## src/rtl/mem_byte_ctrl.sv

```systemverilog
// Byte-serial bridge between the cache request port and the 8-bit RAM/IO bus.
// Loads and stores of 1, 2 or 4 bytes run one byte per cycle; load data is little-endian and extended.
module mem_byte_ctrl #(
  parameter logic [31:0] IO_BASE = 32'h0003_0000
) (
  input  logic        clk_in,
  input  logic        rst_in,
  input  logic        rdy_in,
  input  logic        io_buffer_full,
  input  logic [7:0]  mem_din,
  output logic [7:0]  mem_dout,
  output logic [31:0] mem_a,
  output logic        mem_wr,
  input  logic        valid,
  input  logic        wr,
  input  logic [31:0] addr,
  input  logic [2:0]  len,
  input  logic [31:0] data,
  output logic        ready,
  output logic [31:0] res
);

  typedef enum logic [1:0] {IDLE, READ, WRITE, DONE} state_t;

  state_t      state_reg, state_next;
  logic [2:0]  cnt_reg, cnt_next;
  logic [31:0] req_addr_reg, req_addr_next;
  logic [2:0]  req_len_reg, req_len_next;
  logic [31:0] req_data_reg, req_data_next;
  logic        abort_reg, abort_next;
  logic [31:0] rbuf_reg, rbuf_next;
  logic [31:0] mem_a_reg, mem_a_next;
  logic [7:0]  mem_dout_reg, mem_dout_next;
  logic        ready_reg, ready_next;
  logic [31:0] res_reg, res_next;

  logic [2:0]  n_bytes;
  logic [2:0]  step;
  logic [1:0]  rd_idx;
  logic [31:0] rbuf_merged;
  logic [31:0] rd_ext;
  logic        stall;

  // step is the edge index relative to acceptance (E1, E2, ...) when taken at this edge
  assign n_bytes = (req_len_reg[1:0] == 2'd0) ? 3'd1 :
                   (req_len_reg[1:0] == 2'd1) ? 3'd2 : 3'd4;
  assign step    = cnt_reg + 3'd1;
  assign rd_idx  = step[1:0] - 2'd2;
  assign stall   = (state_reg == WRITE) && (mem_a_reg >= IO_BASE) && io_buffer_full;

  assign mem_a    = mem_a_reg;
  assign mem_dout = mem_dout_reg;
  assign mem_wr   = (state_reg == WRITE) && !stall;
  assign ready    = ready_reg;
  assign res      = res_reg;

  always_comb begin
    rbuf_merged = rbuf_reg;
    rbuf_merged[{rd_idx, 3'b000} +: 8] = mem_din;
  end

  // len[2] selects zero extension for the sub-word loads
  always_comb begin
    if (req_len_reg[1]) begin
      rd_ext = rbuf_merged;
    end else if (req_len_reg[0]) begin
      rd_ext = {{16{rbuf_merged[15] & ~req_len_reg[2]}}, rbuf_merged[15:0]};
    end else begin
      rd_ext = {{24{rbuf_merged[7] & ~req_len_reg[2]}}, rbuf_merged[7:0]};
    end
  end

  always_comb begin
    state_next    = state_reg;
    cnt_next      = cnt_reg;
    req_addr_next = req_addr_reg;
    req_len_next  = req_len_reg;
    req_data_next = req_data_reg;
    abort_next    = abort_reg;
    rbuf_next     = rbuf_reg;
    mem_a_next    = mem_a_reg;
    mem_dout_next = mem_dout_reg;
    ready_next    = 1'b0;
    res_next      = res_reg;
    case (state_reg)
      IDLE: begin
        mem_a_next    = 32'd0;
        mem_dout_next = 8'd0;
        if (valid) begin
          req_addr_next = addr;
          req_len_next  = len;
          req_data_next = data;
          cnt_next      = 3'd0;
          abort_next    = 1'b0;
          rbuf_next     = 32'd0;
          mem_a_next    = addr;
          if (wr) begin
            state_next    = WRITE;
            mem_dout_next = data[7:0];
          end else begin
            state_next = READ;
          end
        end
      end
      READ: begin
        if (!valid) begin
          state_next = IDLE;
          mem_a_next = 32'd0;
        end else begin
          cnt_next = step;
          if (step < n_bytes) begin
            mem_a_next = req_addr_reg + {29'd0, step};
          end
          // RAM returns a byte one cycle after its address, so captures trail issue by two edges
          if (step >= 3'd2) begin
            rbuf_next = rbuf_merged;
          end
          if (step == n_bytes + 3'd1) begin
            state_next = DONE;
            ready_next = 1'b1;
            res_next   = rd_ext;
            mem_a_next = 32'd0;
          end
        end
      end
      WRITE: begin
        abort_next = abort_reg | ~valid;
        if (!stall) begin
          cnt_next = step;
          if (step == n_bytes) begin
            mem_a_next    = 32'd0;
            mem_dout_next = 8'd0;
            res_next      = 32'd0;
            if (abort_reg || !valid) begin
              state_next = IDLE;
            end else begin
              state_next = DONE;
              ready_next = 1'b1;
            end
          end else begin
            mem_a_next    = req_addr_reg + {29'd0, step};
            mem_dout_next = req_data_reg[{step[1:0], 3'b000} +: 8];
          end
        end
      end
      DONE: begin
        state_next = IDLE;
      end
      default: begin
        state_next = IDLE;
      end
    endcase
  end

  always_ff @(posedge clk_in or negedge rst_in) begin
    if (!rst_in) begin
      state_reg    <= IDLE;
      cnt_reg      <= 3'd0;
      req_addr_reg <= 32'd0;
      req_len_reg  <= 3'd0;
      req_data_reg <= 32'd0;
      abort_reg    <= 1'b0;
      rbuf_reg     <= 32'd0;
      mem_a_reg    <= 32'd0;
      mem_dout_reg <= 8'd0;
      ready_reg    <= 1'b0;
      res_reg      <= 32'd0;
    end else if (rdy_in) begin
      state_reg    <= state_next;
      cnt_reg      <= cnt_next;
      req_addr_reg <= req_addr_next;
      req_len_reg  <= req_len_next;
      req_data_reg <= req_data_next;
      abort_reg    <= abort_next;
      rbuf_reg     <= rbuf_next;
      mem_a_reg    <= mem_a_next;
      mem_dout_reg <= mem_dout_next;
      ready_reg    <= ready_next;
      res_reg      <= res_next;
    end
  end

endmodule

```

## config.mk

```make
export PLATFORM = asap7
export DESIGN_NAME = mem_byte_ctrl
export DESIGN_NICKNAME = d
export VERILOG_FILES = /design/src/rtl/mem_byte_ctrl.sv
export SDC_FILE = /design/constraint.sdc
export NUM_CORES = 1
export LEC_CHECK = 0
export ABC_AREA = 1
export BUFFER_PORTS_ARGS = -buffer_cell BUFx2_ASAP7_75t_R
export CORE_AREA = 1 1 21.7 21.9
export CORNER = TC
export CTS_CLUSTER_DIAMETER = 30
export DETAILED_ROUTE_END_ITERATION = 10
export DIE_AREA = 0 0 22.7 22.9
export GPL_TIMING_DRIVEN = 1
export HOLD_SLACK_MARGIN = 15.0
export PLACE_DENSITY = 0.6
export SKIP_CTS_REPAIR_TIMING = 1
export SLEW_MARGIN = 0
export SYNTH_ARGS = -nofsm -noshare
export SYNTH_HDL_FRONTEND = slang
export SYNTH_SLANG_ARGS = --single-unit
```

## constraint.sdc

```tcl
# times in ps, capacitances in fF
create_clock -name clk_in -period 430 [get_ports clk_in]
set_input_delay 86 -clock clk_in [delete_from_list [all_inputs] [get_ports clk_in]]
set_output_delay 86 -clock clk_in [all_outputs]
set_load 0.5 [all_outputs]
```

==> impl_metrics.env, run 1 <==
export IMPL_die_h_um=22.9
export IMPL_vias_per_cell=6.87
export IMPL_dr_pass1_iters=3
export IMPL_max_slew_margin=0.233
export IMPL_power_density_mw_per_mm2=15500
export IMPL_fin_skew_ps=6.48
export IMPL_ant_nets=0
export IMPL_p_leak_uw=0.126
export IMPL_timing_final_crit_share=0.953
export IMPL_worst_setup_path_start_kind="flop"
export IMPL_setup_viol=0
export IMPL_port_buffers=154
export IMPL_clockBufferDepth=2
export IMPL_synth_cell_type_count=35
export IMPL_grt_max_degree=99
export IMPL_setup_tns_final_ps=0
export IMPL_hp_start="addr[17]"
export IMPL_area_growth_pct=20.0
export IMPL_fmax_ghz=2.44
export IMPL_final_common_cell="BUFx2"
export IMPL_register_area_um2=67.5
export IMPL_grt_pass1_wl_um=5630
export IMPL_ioPinCount=155
export IMPL_rr_worst_depth=12
export IMPL_postSynthCellCount=1132
export IMPL_grt_remaining_overflow=0
export IMPL_rows=77
export IMPL_hold_ws_ps=21.7
export IMPL_die_w_um=22.7
export IMPL_path_clk_slew_ps=17
export IMPL_stdcell_area_um2=187
export IMPL_whs_endpoint="req_addr_reg[17]$_DFFE_PN0P_"
export IMPL_grt_pass1_vias=10200
export IMPL_fin_crit_ps=410
export IMPL_final_cells=1672
export IMPL_grt_usage=0.0860
export IMPL_diodes=0
export IMPL_worst_setup_path_end_kind="flop"
export IMPL_reg2reg_from="cnt_reg[0]$_DFFE_PN0P_"
export IMPL_reg2reg_to="mem_a[21]$_DFFE_PN0P_"
export IMPL_ys_ff_latch=178
export IMPL_globalplace_congestion=0.560
export IMPL_yosysTopAreaCell="DFFASRHQNx1"
export IMPL_final_cell_mix="BUFx2, DFFASRHQNx1, TIEHIx1"
export IMPL_hold_viol=0
export IMPL_postSynth_asyncResetShare=1.00
export IMPL_rsz0062_at_grt="false"
export IMPL_syn_area_per_cell_um2=0.138
export IMPL_cp_max_fo=15
export IMPL_synth_seq_area_share=0.432
export IMPL_tightest_slew_ps=245
export IMPL_core_um2=429
export IMPL_required_ps=495
export IMPL_cap_violations=0
export IMPL_ys_flop_type="DFFASRHQNx1"
export IMPL_cts_root_buf="BUFx4"
export IMPL_n_fill_cell=2196
export IMPL_cts_tree="built"
export IMPL_yosysTopAreaCellShare=0.432
export IMPL_initial_utilization=0.364
export IMPL_crit_start="cnt_reg[0]$_DFFE_PN0P_"
export IMPL_status="finished, final reports clean"
export IMPL_finalWirelength_um=3680
export IMPL_nets=1591
export IMPL_multiInputGateArea_um2=76.5
export IMPL_dp_hpwl_um=2630
export IMPL_die_area_um2=520
export IMPL_synth_area_top_cells="DFFASRHQNx1, OAI21x1, AO21x1"
export IMPL_drt_iter0_markers=209
export IMPL_finalPower_uw=2900
export IMPL_critical_path_class="flop to flop"
export IMPL_rrSetupSlack_ps=20
export IMPL_slew_viol_final=0
export IMPL_vias=11500
export IMPL_vdd_drop_max_v=0.00513
export IMPL_clock_sinks=178
export IMPL_drc_errors=0
export IMPL_htreeDepth=4
export IMPL_drt_wirelength_per_cell_um=2.20
export IMPL_insertion_delay_ps=89
export IMPL_syn_area_um2=156
export IMPL_place_area_um2=178
export IMPL_cts_buffers_inserted=17
export IMPL_drive_above_1_share=0.250
export IMPL_holdPathStages=2
export IMPL_cp_arrival_ps=475
export IMPL_hp_class="primary input to flop"
export IMPL_ys_warnings_count=1
export IMPL_placed_cells=1583
## worst max-delay path, cell delays in order (launching register included)
cell	delay, ps
DFFASRHQNx1	70
BUFx3	42
NOR2x2	22
XOR2x2	36
FAx1	38
NOR3x1	35
NAND2x2	22
BUFx3	24
NOR3x1	23
NAND2x1	20
XOR2x2	25
AOI22x1	10
OAI21x1	15
## power by group
part | internal [µW] | leakage, µW | total (µW) | switching, µW
registers | 753 | 0.0287 | 926 | 172
logic | 667 | 0.0901 | 1560 | 890
clock network | 242 | 0.00761 | 419 | 177
total | 1660 | 0.126 | 2900 | 1240
## how the worst max path moves through the flow
| stage | depth (start not counted) | end |
|---|---|---|
| floorplan | 14 | mem_a[19]$_DFFE_PN0P_ |
| finish | 12 | mem_a[21]$_DFFE_PN0P_ |
| global route | 13 | mem_a[21]$_DFFE_PN0P_ |
| CTS | 13 | mem_a[21]$_DFFE_PN0P_ |
| global placement | 13 | mem_a[21]$_DFFE_PN0P_ |
| detailed placement | 13 | mem_a[21]$_DFFE_PN0P_ |
## metal layers
layer	GRT usage	part of all wire	wire, µm
M4	0.0217	0.085	314
M5	0.0204	0.025	93
M3	0.167	0.48	1770
M7	0	0	0
M2	0.214	0.41	1500
M6	0	0	0
## logic make-up (layout without fill, tap and decap cells)
| kind of cell | Yosys count | count (layout) | share of synthesized area |
|---|---|---|---|
| buf+inv | 210 | 419 | 0.0782 |
| compound gates | 384 | 384 | 0.264 |
| simple gates | 331 | 331 | 0.197 |
| fa+ha+maj | 3 | 3 | 0.00345 |
| other cells | 1 | 178 | 0.000280 |
| xor+xnor | 25 | 25 | 0.0257 |
| flops | 178 | 178 | 0.432 |
## stage by stage
stage / utilization / setup slack (ps)
2_1_floorplan: - / 2.69
3_3_place_gp: 0.414 / 18.2
3_5_place_dp: 0.414 / 12.4
4_1_cts: 0.427 / 11.4
5_1_grt: 0.437 / 0.683
6_report: 0.437 / 20.1
## layout make-up
cell class                      instances  share of cell area
Multi-Input combinational cell        743               0.409
Timing Repair Buffer                  252               0.105
Clock buffer                           27              0.0272
Tap cell                              154              0.0240
Inverter                              138              0.0325
Clock inverter                          2            0.000778
Tie cell                              178              0.0416
Sequential cell                       178               0.360
## synthesized netlist by cell type, types with 5 or more instances
master / instances
AOI22x1: 18
AOI21x1: 41
AO22x1: 8
BUFx6f: 9
OAI21x1: 127
NOR2x1: 125
NAND2x1: 67
OA22x2: 8
OAI22x1: 6
NOR2x2: 5
OR3x1: 33
XOR2x2: 23
AO21x1: 159
BUFx3: 6
AND4x1: 15
OR2x2: 12
INVx1: 136
OA21x2: 11
DFFASRHQNx1: 178
BUFx2: 53
NAND3x1: 12
AND3x1: 26
AND2x2: 29
(Power assumes the default switching activity.)
==> inputs of run 2 (changes only) <==
--- a/config.mk
+++ b/config.mk
@@ -9,12 +9,14 @@
 export BUFFER_PORTS_ARGS = -buffer_cell BUFx2_ASAP7_75t_R
 export CORE_AREA = 1 1 21.7 21.9
 export CORNER = TC
+export CTS_BUF_LIST = BUFx2_ASAP7_75t_R BUFx4_ASAP7_75t_R BUFx8_ASAP7_75t_R
 export CTS_CLUSTER_DIAMETER = 30
 export DETAILED_ROUTE_END_ITERATION = 10
 export DIE_AREA = 0 0 22.7 22.9
 export GPL_TIMING_DRIVEN = 1
 export HOLD_SLACK_MARGIN = 15.0
 export PLACE_DENSITY = 0.6
+export REMOVE_ABC_BUFFERS = 1
 export SKIP_CTS_REPAIR_TIMING = 1
 export SLEW_MARGIN = 0
 export SYNTH_ARGS = -nofsm -noshare
==> impl_metrics.env, run 2 (synthesis results as in run 1) <==
export IMPL_worst_setup_path_start_kind="flop"
export IMPL_grt_pass1_wl_um=5600
export IMPL_drt_iter0_markers=229
export IMPL_initial_utilization=0.364
export IMPL_cp_arrival_ps=479
export IMPL_final_cell_mix="BUFx2, DFFASRHQNx1, TIEHIx1"
export IMPL_reg2reg_from="cnt_reg[1]$_DFFE_PN0P_"
export IMPL_drt_wirelength_per_cell_um=2.16
export IMPL_worst_setup_path_end_kind="flop"
export IMPL_seq_power_share=0.325
export IMPL_vias_per_cell=6.81
export IMPL_cts_tree="built"
export IMPL_fin_crit_ps=414
export IMPL_cts_buffers_inserted=17
export IMPL_tightest_slew_ps=313
export IMPL_fmax_ghz=2.42
export IMPL_finalWirelength_um=3630
export IMPL_die_w_um=22.7
export IMPL_switching_power_uw=1230
export IMPL_cp_cell_sequence="BUFx3, NOR2x1, NOR2x2, FAx1, FAx1, NOR3x1, NAND2x1, BUFx3, NOR3x1, NAND2x1, XOR2x2, AOI22x1, OAI21x1"
export IMPL_grt_usage=0.0858
export IMPL_switching_share=0.433
export IMPL_core_um2=429
export IMPL_rr_worst_depth=13
export IMPL_clock_sinks=178
export IMPL_vdd_drop_max_v=0.00465
export IMPL_cap_violations=0
export IMPL_setup_tns_final_ps=0
export IMPL_vias=11500
export IMPL_cts_root_buf="BUFx4"
export IMPL_slew_viol_final=0
export IMPL_drc_errors=0
export IMPL_ant_nets=0
export IMPL_required_ps=495
export IMPL_grt_max_degree=94
export IMPL_internal_power_uw=1620
export IMPL_diodes=0
export IMPL_combPwrFrac=0.548
export IMPL_grt_remaining_overflow=0
export IMPL_pwr_share_clk=0.127
export IMPL_finalPower_uw=2850
export IMPL_rsz0062_at_grt="false"
export IMPL_hp_class="primary input to async pin"
export IMPL_max_slew_margin=0.0211
export IMPL_drive_above_1_share=0.255
export IMPL_ioPinCount=155
export IMPL_power_density_mw_per_mm2=15200
export IMPL_rrSetupSlack_ps=16
export IMPL_reg2reg_to="mem_a[21]$_DFFE_PN0P_"
export IMPL_setup_viol=0
export IMPL_path_clk_slew_ps=19
export IMPL_htreeDepth=4
export IMPL_p_leak_uw=0.125
export IMPL_nets=1600
export IMPL_port_buffers=154
export IMPL_hold_viol=0
export IMPL_status="finished, final reports clean"
export IMPL_rows=77
export IMPL_area_growth_pct=19.9
export IMPL_clockBufferDepth=2
export IMPL_globalplace_congestion=0.559
export IMPL_die_area_um2=520
export IMPL_final_common_cell="BUFx2"
export IMPL_critical_path_class="flop to flop"
export IMPL_dr_pass1_iters=4
export IMPL_critPathSlowestCell="DFFASRHQNx1"
export IMPL_cp_max_fo=3
export IMPL_dp_hpwl_um=2540
export IMPL_slowest_delay_ps=67
export IMPL_insertion_delay_ps=86
export IMPL_timing_final_crit_share=0.962
export IMPL_die_h_um=22.9
export IMPL_fin_skew_ps=5.00
export IMPL_grt_pass1_vias=10300
[run 2: how the worst max path moves through the flow]
stage / slack, ps / endpoint / start
after floorplan: -250 / req_addr_reg[0]$_DFFE_PN0P_ / state_reg[0]$_DFFE_PN0P_
after global placement: 7 / mem_a[25]$_DFFE_PN0P_ / cnt_reg[1]$_DFFE_PN0P_
after detailed placement: 3 / mem_a[25]$_DFFE_PN0P_ / cnt_reg[1]$_DFFE_PN0P_
after CTS: 2 / mem_a[25]$_DFFE_PN0P_ / cnt_reg[1]$_DFFE_PN0P_
after global routing: 0.4 / mem_a[25]$_DFFE_PN0P_ / cnt_reg[1]$_DFFE_PN0P_
final: 16 / mem_a[21]$_DFFE_PN0P_ / cnt_reg[1]$_DFFE_PN0P_
[run 2: worst max-delay path: cells and delay by family (launching register included)]
kind / cells / cell delay, ps
AO/OA/AOI/OAI: 2 / 27
XOR/XNOR: 1 / 36
adder cells (fa/ha/maj): 2 / 90
buffers and inverters: 2 / 53
flip-flops: 1 / 67
AND/OR/NAND/NOR: 6 / 118
[run 2: per-layer routing]
layer,track usage,vias up,routed length (µm)
M7,0,-,0
M6,0,0,0
M5,0.0235,0,87
M4,0.0294,104,277
M3,0.165,560,1780
M2,0.204,6480,1480
M1,-,4328,-
[run 2: area by class of cell]
cell class / instances / area, µm²
fillers: 2185 / 242
flip-flops and latches: 178 / 67.5
clock inverters: 4 / 0.248
clock buffers: 28 / 4.32
multi-input cells: 743 / 76.5
tie cells: 178 / 7.79
repair buffers: 261 / 20.4
well taps: 154 / 4.49
inverters: 138 / 6.07
[run 2: stage by stage]
stage                     hold slack, ps  instances   util  setup slack (ps)  area [µm²]
after CTS                           13.4       1619  0.425              1.74         182
after global placement              55.6       1587  0.415              7.49         178
after global routing                15.1       1684  0.437             0.364         187
after detailed placement            56.0       1587  0.415              3.19         178
after floorplan                     54.1       1237      -              -250         158
final                               23.5       1684  0.437              16.2         187
[run 2: power by group through the flow]
| stage | Combinational, µW | Sequential, µW | Clock (µW) |
|---|---|---|---|
| 2_1_floorplan | 1200 | 930 | 0 |
| 3_3_place_gp | 1550 | 937 | 0 |
| 3_5_place_dp | 1560 | 936 | 0 |
| 4_1_cts | 1560 | 926 | 368 |
| 5_1_grt | 1650 | 940 | 383 |
| 6_report | 1560 | 925 | 362 |
==> inputs of run 3 (changes only) <==
--- a/config.mk
+++ b/config.mk
@@ -7,15 +7,14 @@
 export LEC_CHECK = 0
 export ABC_AREA = 1
 export BUFFER_PORTS_ARGS = -buffer_cell BUFx2_ASAP7_75t_R
-export CORE_AREA = 1 1 21.7 21.9
+export CORE_AREA = 1 1 18.3 18.5
 export CORNER = TC
-export CTS_BUF_LIST = BUFx2_ASAP7_75t_R BUFx4_ASAP7_75t_R BUFx8_ASAP7_75t_R
 export CTS_CLUSTER_DIAMETER = 30
 export DETAILED_ROUTE_END_ITERATION = 10
-export DIE_AREA = 0 0 22.7 22.9
+export DIE_AREA = 0 0 19.3 19.5
 export GPL_TIMING_DRIVEN = 1
 export HOLD_SLACK_MARGIN = 15.0
-export PLACE_DENSITY = 0.6
+export PLACE_DENSITY = 0.8
 export REMOVE_ABC_BUFFERS = 1
 export SKIP_CTS_REPAIR_TIMING = 1
 export SLEW_MARGIN = 0
==> impl_metrics.env, run 3 (synthesis results as in run 1) <==
export IMPL_core_um2=298
export IMPL_cts_buffers_inserted=17
export IMPL_htreeDepth=4
export IMPL_seq_power_share=0.321
export IMPL_reg2reg_to="mem_a[21]$_DFFE_PN0P_"
export IMPL_hp_start="len[2]"
export IMPL_hold_viol=0
export IMPL_stdcell_area_um2=186
export IMPL_clockBufferDepth=2
export IMPL_internal_power_uw=1630
export IMPL_timing_final_crit_share=0.971
export IMPL_tightest_slew_ps=218
export IMPL_cts_tree="built"
export IMPL_max_slew_margin=0.318
export IMPL_die_h_um=19.5
export IMPL_place_area_um2=177
export IMPL_rr_worst_depth=13
export IMPL_path_clk_slew_ps=17
export IMPL_switching_power_uw=1260
export IMPL_reg2reg_from="cnt_reg[1]$_DFFE_PN0P_"
export IMPL_cts_root_buf="BUFx4"
export IMPL_grt_pass1_vias=10400
export IMPL_initial_utilization=0.525
export IMPL_fin_crit_ps=418
export IMPL_grt_usage=0.107
export IMPL_fin_skew_ps=7.35
export IMPL_whs_endpoint="req_len_reg[2]$_DFFE_PN0P_"
export IMPL_final_cell_mix="BUFx2, DFFASRHQNx1, TIEHIx1"
export IMPL_die_w_um=19.3
export IMPL_dr_pass1_iters=4
export IMPL_finalWirelength_um=3280
export IMPL_status="finished, final reports clean"
export IMPL_dp_hpwl_um=2370
export IMPL_cp_max_fo=3
export IMPL_hp_class="primary input to flop"
export IMPL_ioPinCount=155
export IMPL_diodes=0
export IMPL_setup_viol=0
export IMPL_rsz0062_at_grt="true"
export IMPL_power_density_mw_per_mm2=15500
export IMPL_vias_per_cell=7.00
export IMPL_port_buffers=154
export IMPL_switching_share=0.436
export IMPL_drc_errors=0
export IMPL_critical_path_class="flop to flop"
export IMPL_drt_wirelength_per_cell_um=2.01
export IMPL_placed_cells=1561
export IMPL_pwr_share_clk=0.140
export IMPL_ant_nets=0
export IMPL_combPwrFrac=0.540
export IMPL_die_area_um2=376
export IMPL_vias=11400
export IMPL_n_fill_cell=1469
export IMPL_holdPathStages=2
export IMPL_hold_ws_ps=19.8
export IMPL_grt_max_degree=103
export IMPL_insertion_delay_ps=88
export IMPL_vdd_drop_max_v=0.00577
export IMPL_final_cells=1631
export IMPL_fmax_ghz=2.39
export IMPL_required_ps=497
export IMPL_grt_remaining_overflow=0
export IMPL_grt_pass1_wl_um=5190
export IMPL_nets=1573
export IMPL_cap_violations=0
export IMPL_p_leak_uw=0.125
export IMPL_worst_setup_path_end_kind="flop"
export IMPL_cp_arrival_ps=484
export IMPL_drive_above_1_share=0.242
export IMPL_worst_setup_path_start_kind="flop"
export IMPL_drt_iter0_markers=345
export IMPL_globalplace_congestion=0.565
export IMPL_slew_viol_final=0
export IMPL_setup_tns_final_ps=0
export IMPL_rows=64
export IMPL_clock_sinks=178
export IMPL_area_growth_pct=18.9
export IMPL_rrSetupSlack_ps=12
export IMPL_final_common_cell="BUFx2"
[run 3: worst max-delay path by stage]
stage,start,end,depth (start not counted)
finish,cnt_reg[1]$_DFFE_PN0P_,mem_a[21]$_DFFE_PN0P_,13
global route,cnt_reg[1]$_DFFE_PN0P_,mem_a[21]$_DFFE_PN0P_,13
CTS,cnt_reg[1]$_DFFE_PN0P_,mem_a[17]$_DFFE_PN0P_,12
detailed placement,cnt_reg[1]$_DFFE_PN0P_,mem_a[17]$_DFFE_PN0P_,12
global placement,cnt_reg[1]$_DFFE_PN0P_,mem_a[18]$_DFFE_PN0P_,12
floorplan,state_reg[0]$_DFFE_PN0P_,req_addr_reg[0]$_DFFE_PN0P_,4
[run 3: power by group through the flow]
| stage | sequential, µW | clock [µW] | combinational, µW |
|---|---|---|---|
| final | 925 | 403 | 1560 |
| after floorplan | 930 | 0 | 1200 |
| after global routing | 938 | 420 | 1640 |
| after CTS | 925 | 406 | 1550 |
| after global placement | 933 | 0 | 1530 |
| after detailed placement | 935 | 0 | 1550 |
[run 3: layout make-up]
cell class,instances,area (µm²),area share
multi-input combinational,743,76.5,0.412
sequential,178,67.5,0.364
timing repair buffer,234,18.5,0.0999
tie,178,7.79,0.0419
inverter,138,6.08,0.0328
clock buffer,21,3.92,0.0211
tap,128,3.73,0.0201
clock inverter,11,1.57,0.00848
[run 3: per-stage QoR]
| stage | worst slack (ps) | utilization | total power, µW |
|---|---|---|---|
| 6_report | 12.4 | 0.624 | 2890 |
| 2_1_floorplan | -250 | - | 2120 |
| 5_1_grt | -1.63 | 0.624 | 3000 |
| 3_5_place_dp | 1.39 | 0.595 | 2480 |
| 4_1_cts | -1.43 | 0.614 | 2880 |
| 3_3_place_gp | 10.0 | 0.595 | 2460 |
[run 3: worst max-delay path, cell delays in order, from the launching register on]
cell         delay (ps)
DFFASRHQNx1          70
BUFx3                27
NOR2x1               19
NOR2x2               16
FAx1                 43
FAx1                 46
NOR3x1               26
NAND2x1              21
BUFx3                26
NOR3x1               24
NAND2x1              15
XOR2x2               36
AOI22x1              11
OAI21x1              16
[run 3: layer usage]
layer / vias up / wire (µm) / GRT usage
M1: 4274 / - / -
M2: 6251 / 1120 / 0.248
M3: 784 / 1660 / 0.217
M4: 101 / 395 / 0.0302
M5: 0 / 105 / 0.0275
M6: 0 / 0 / 0
M7: - / 0 / 0
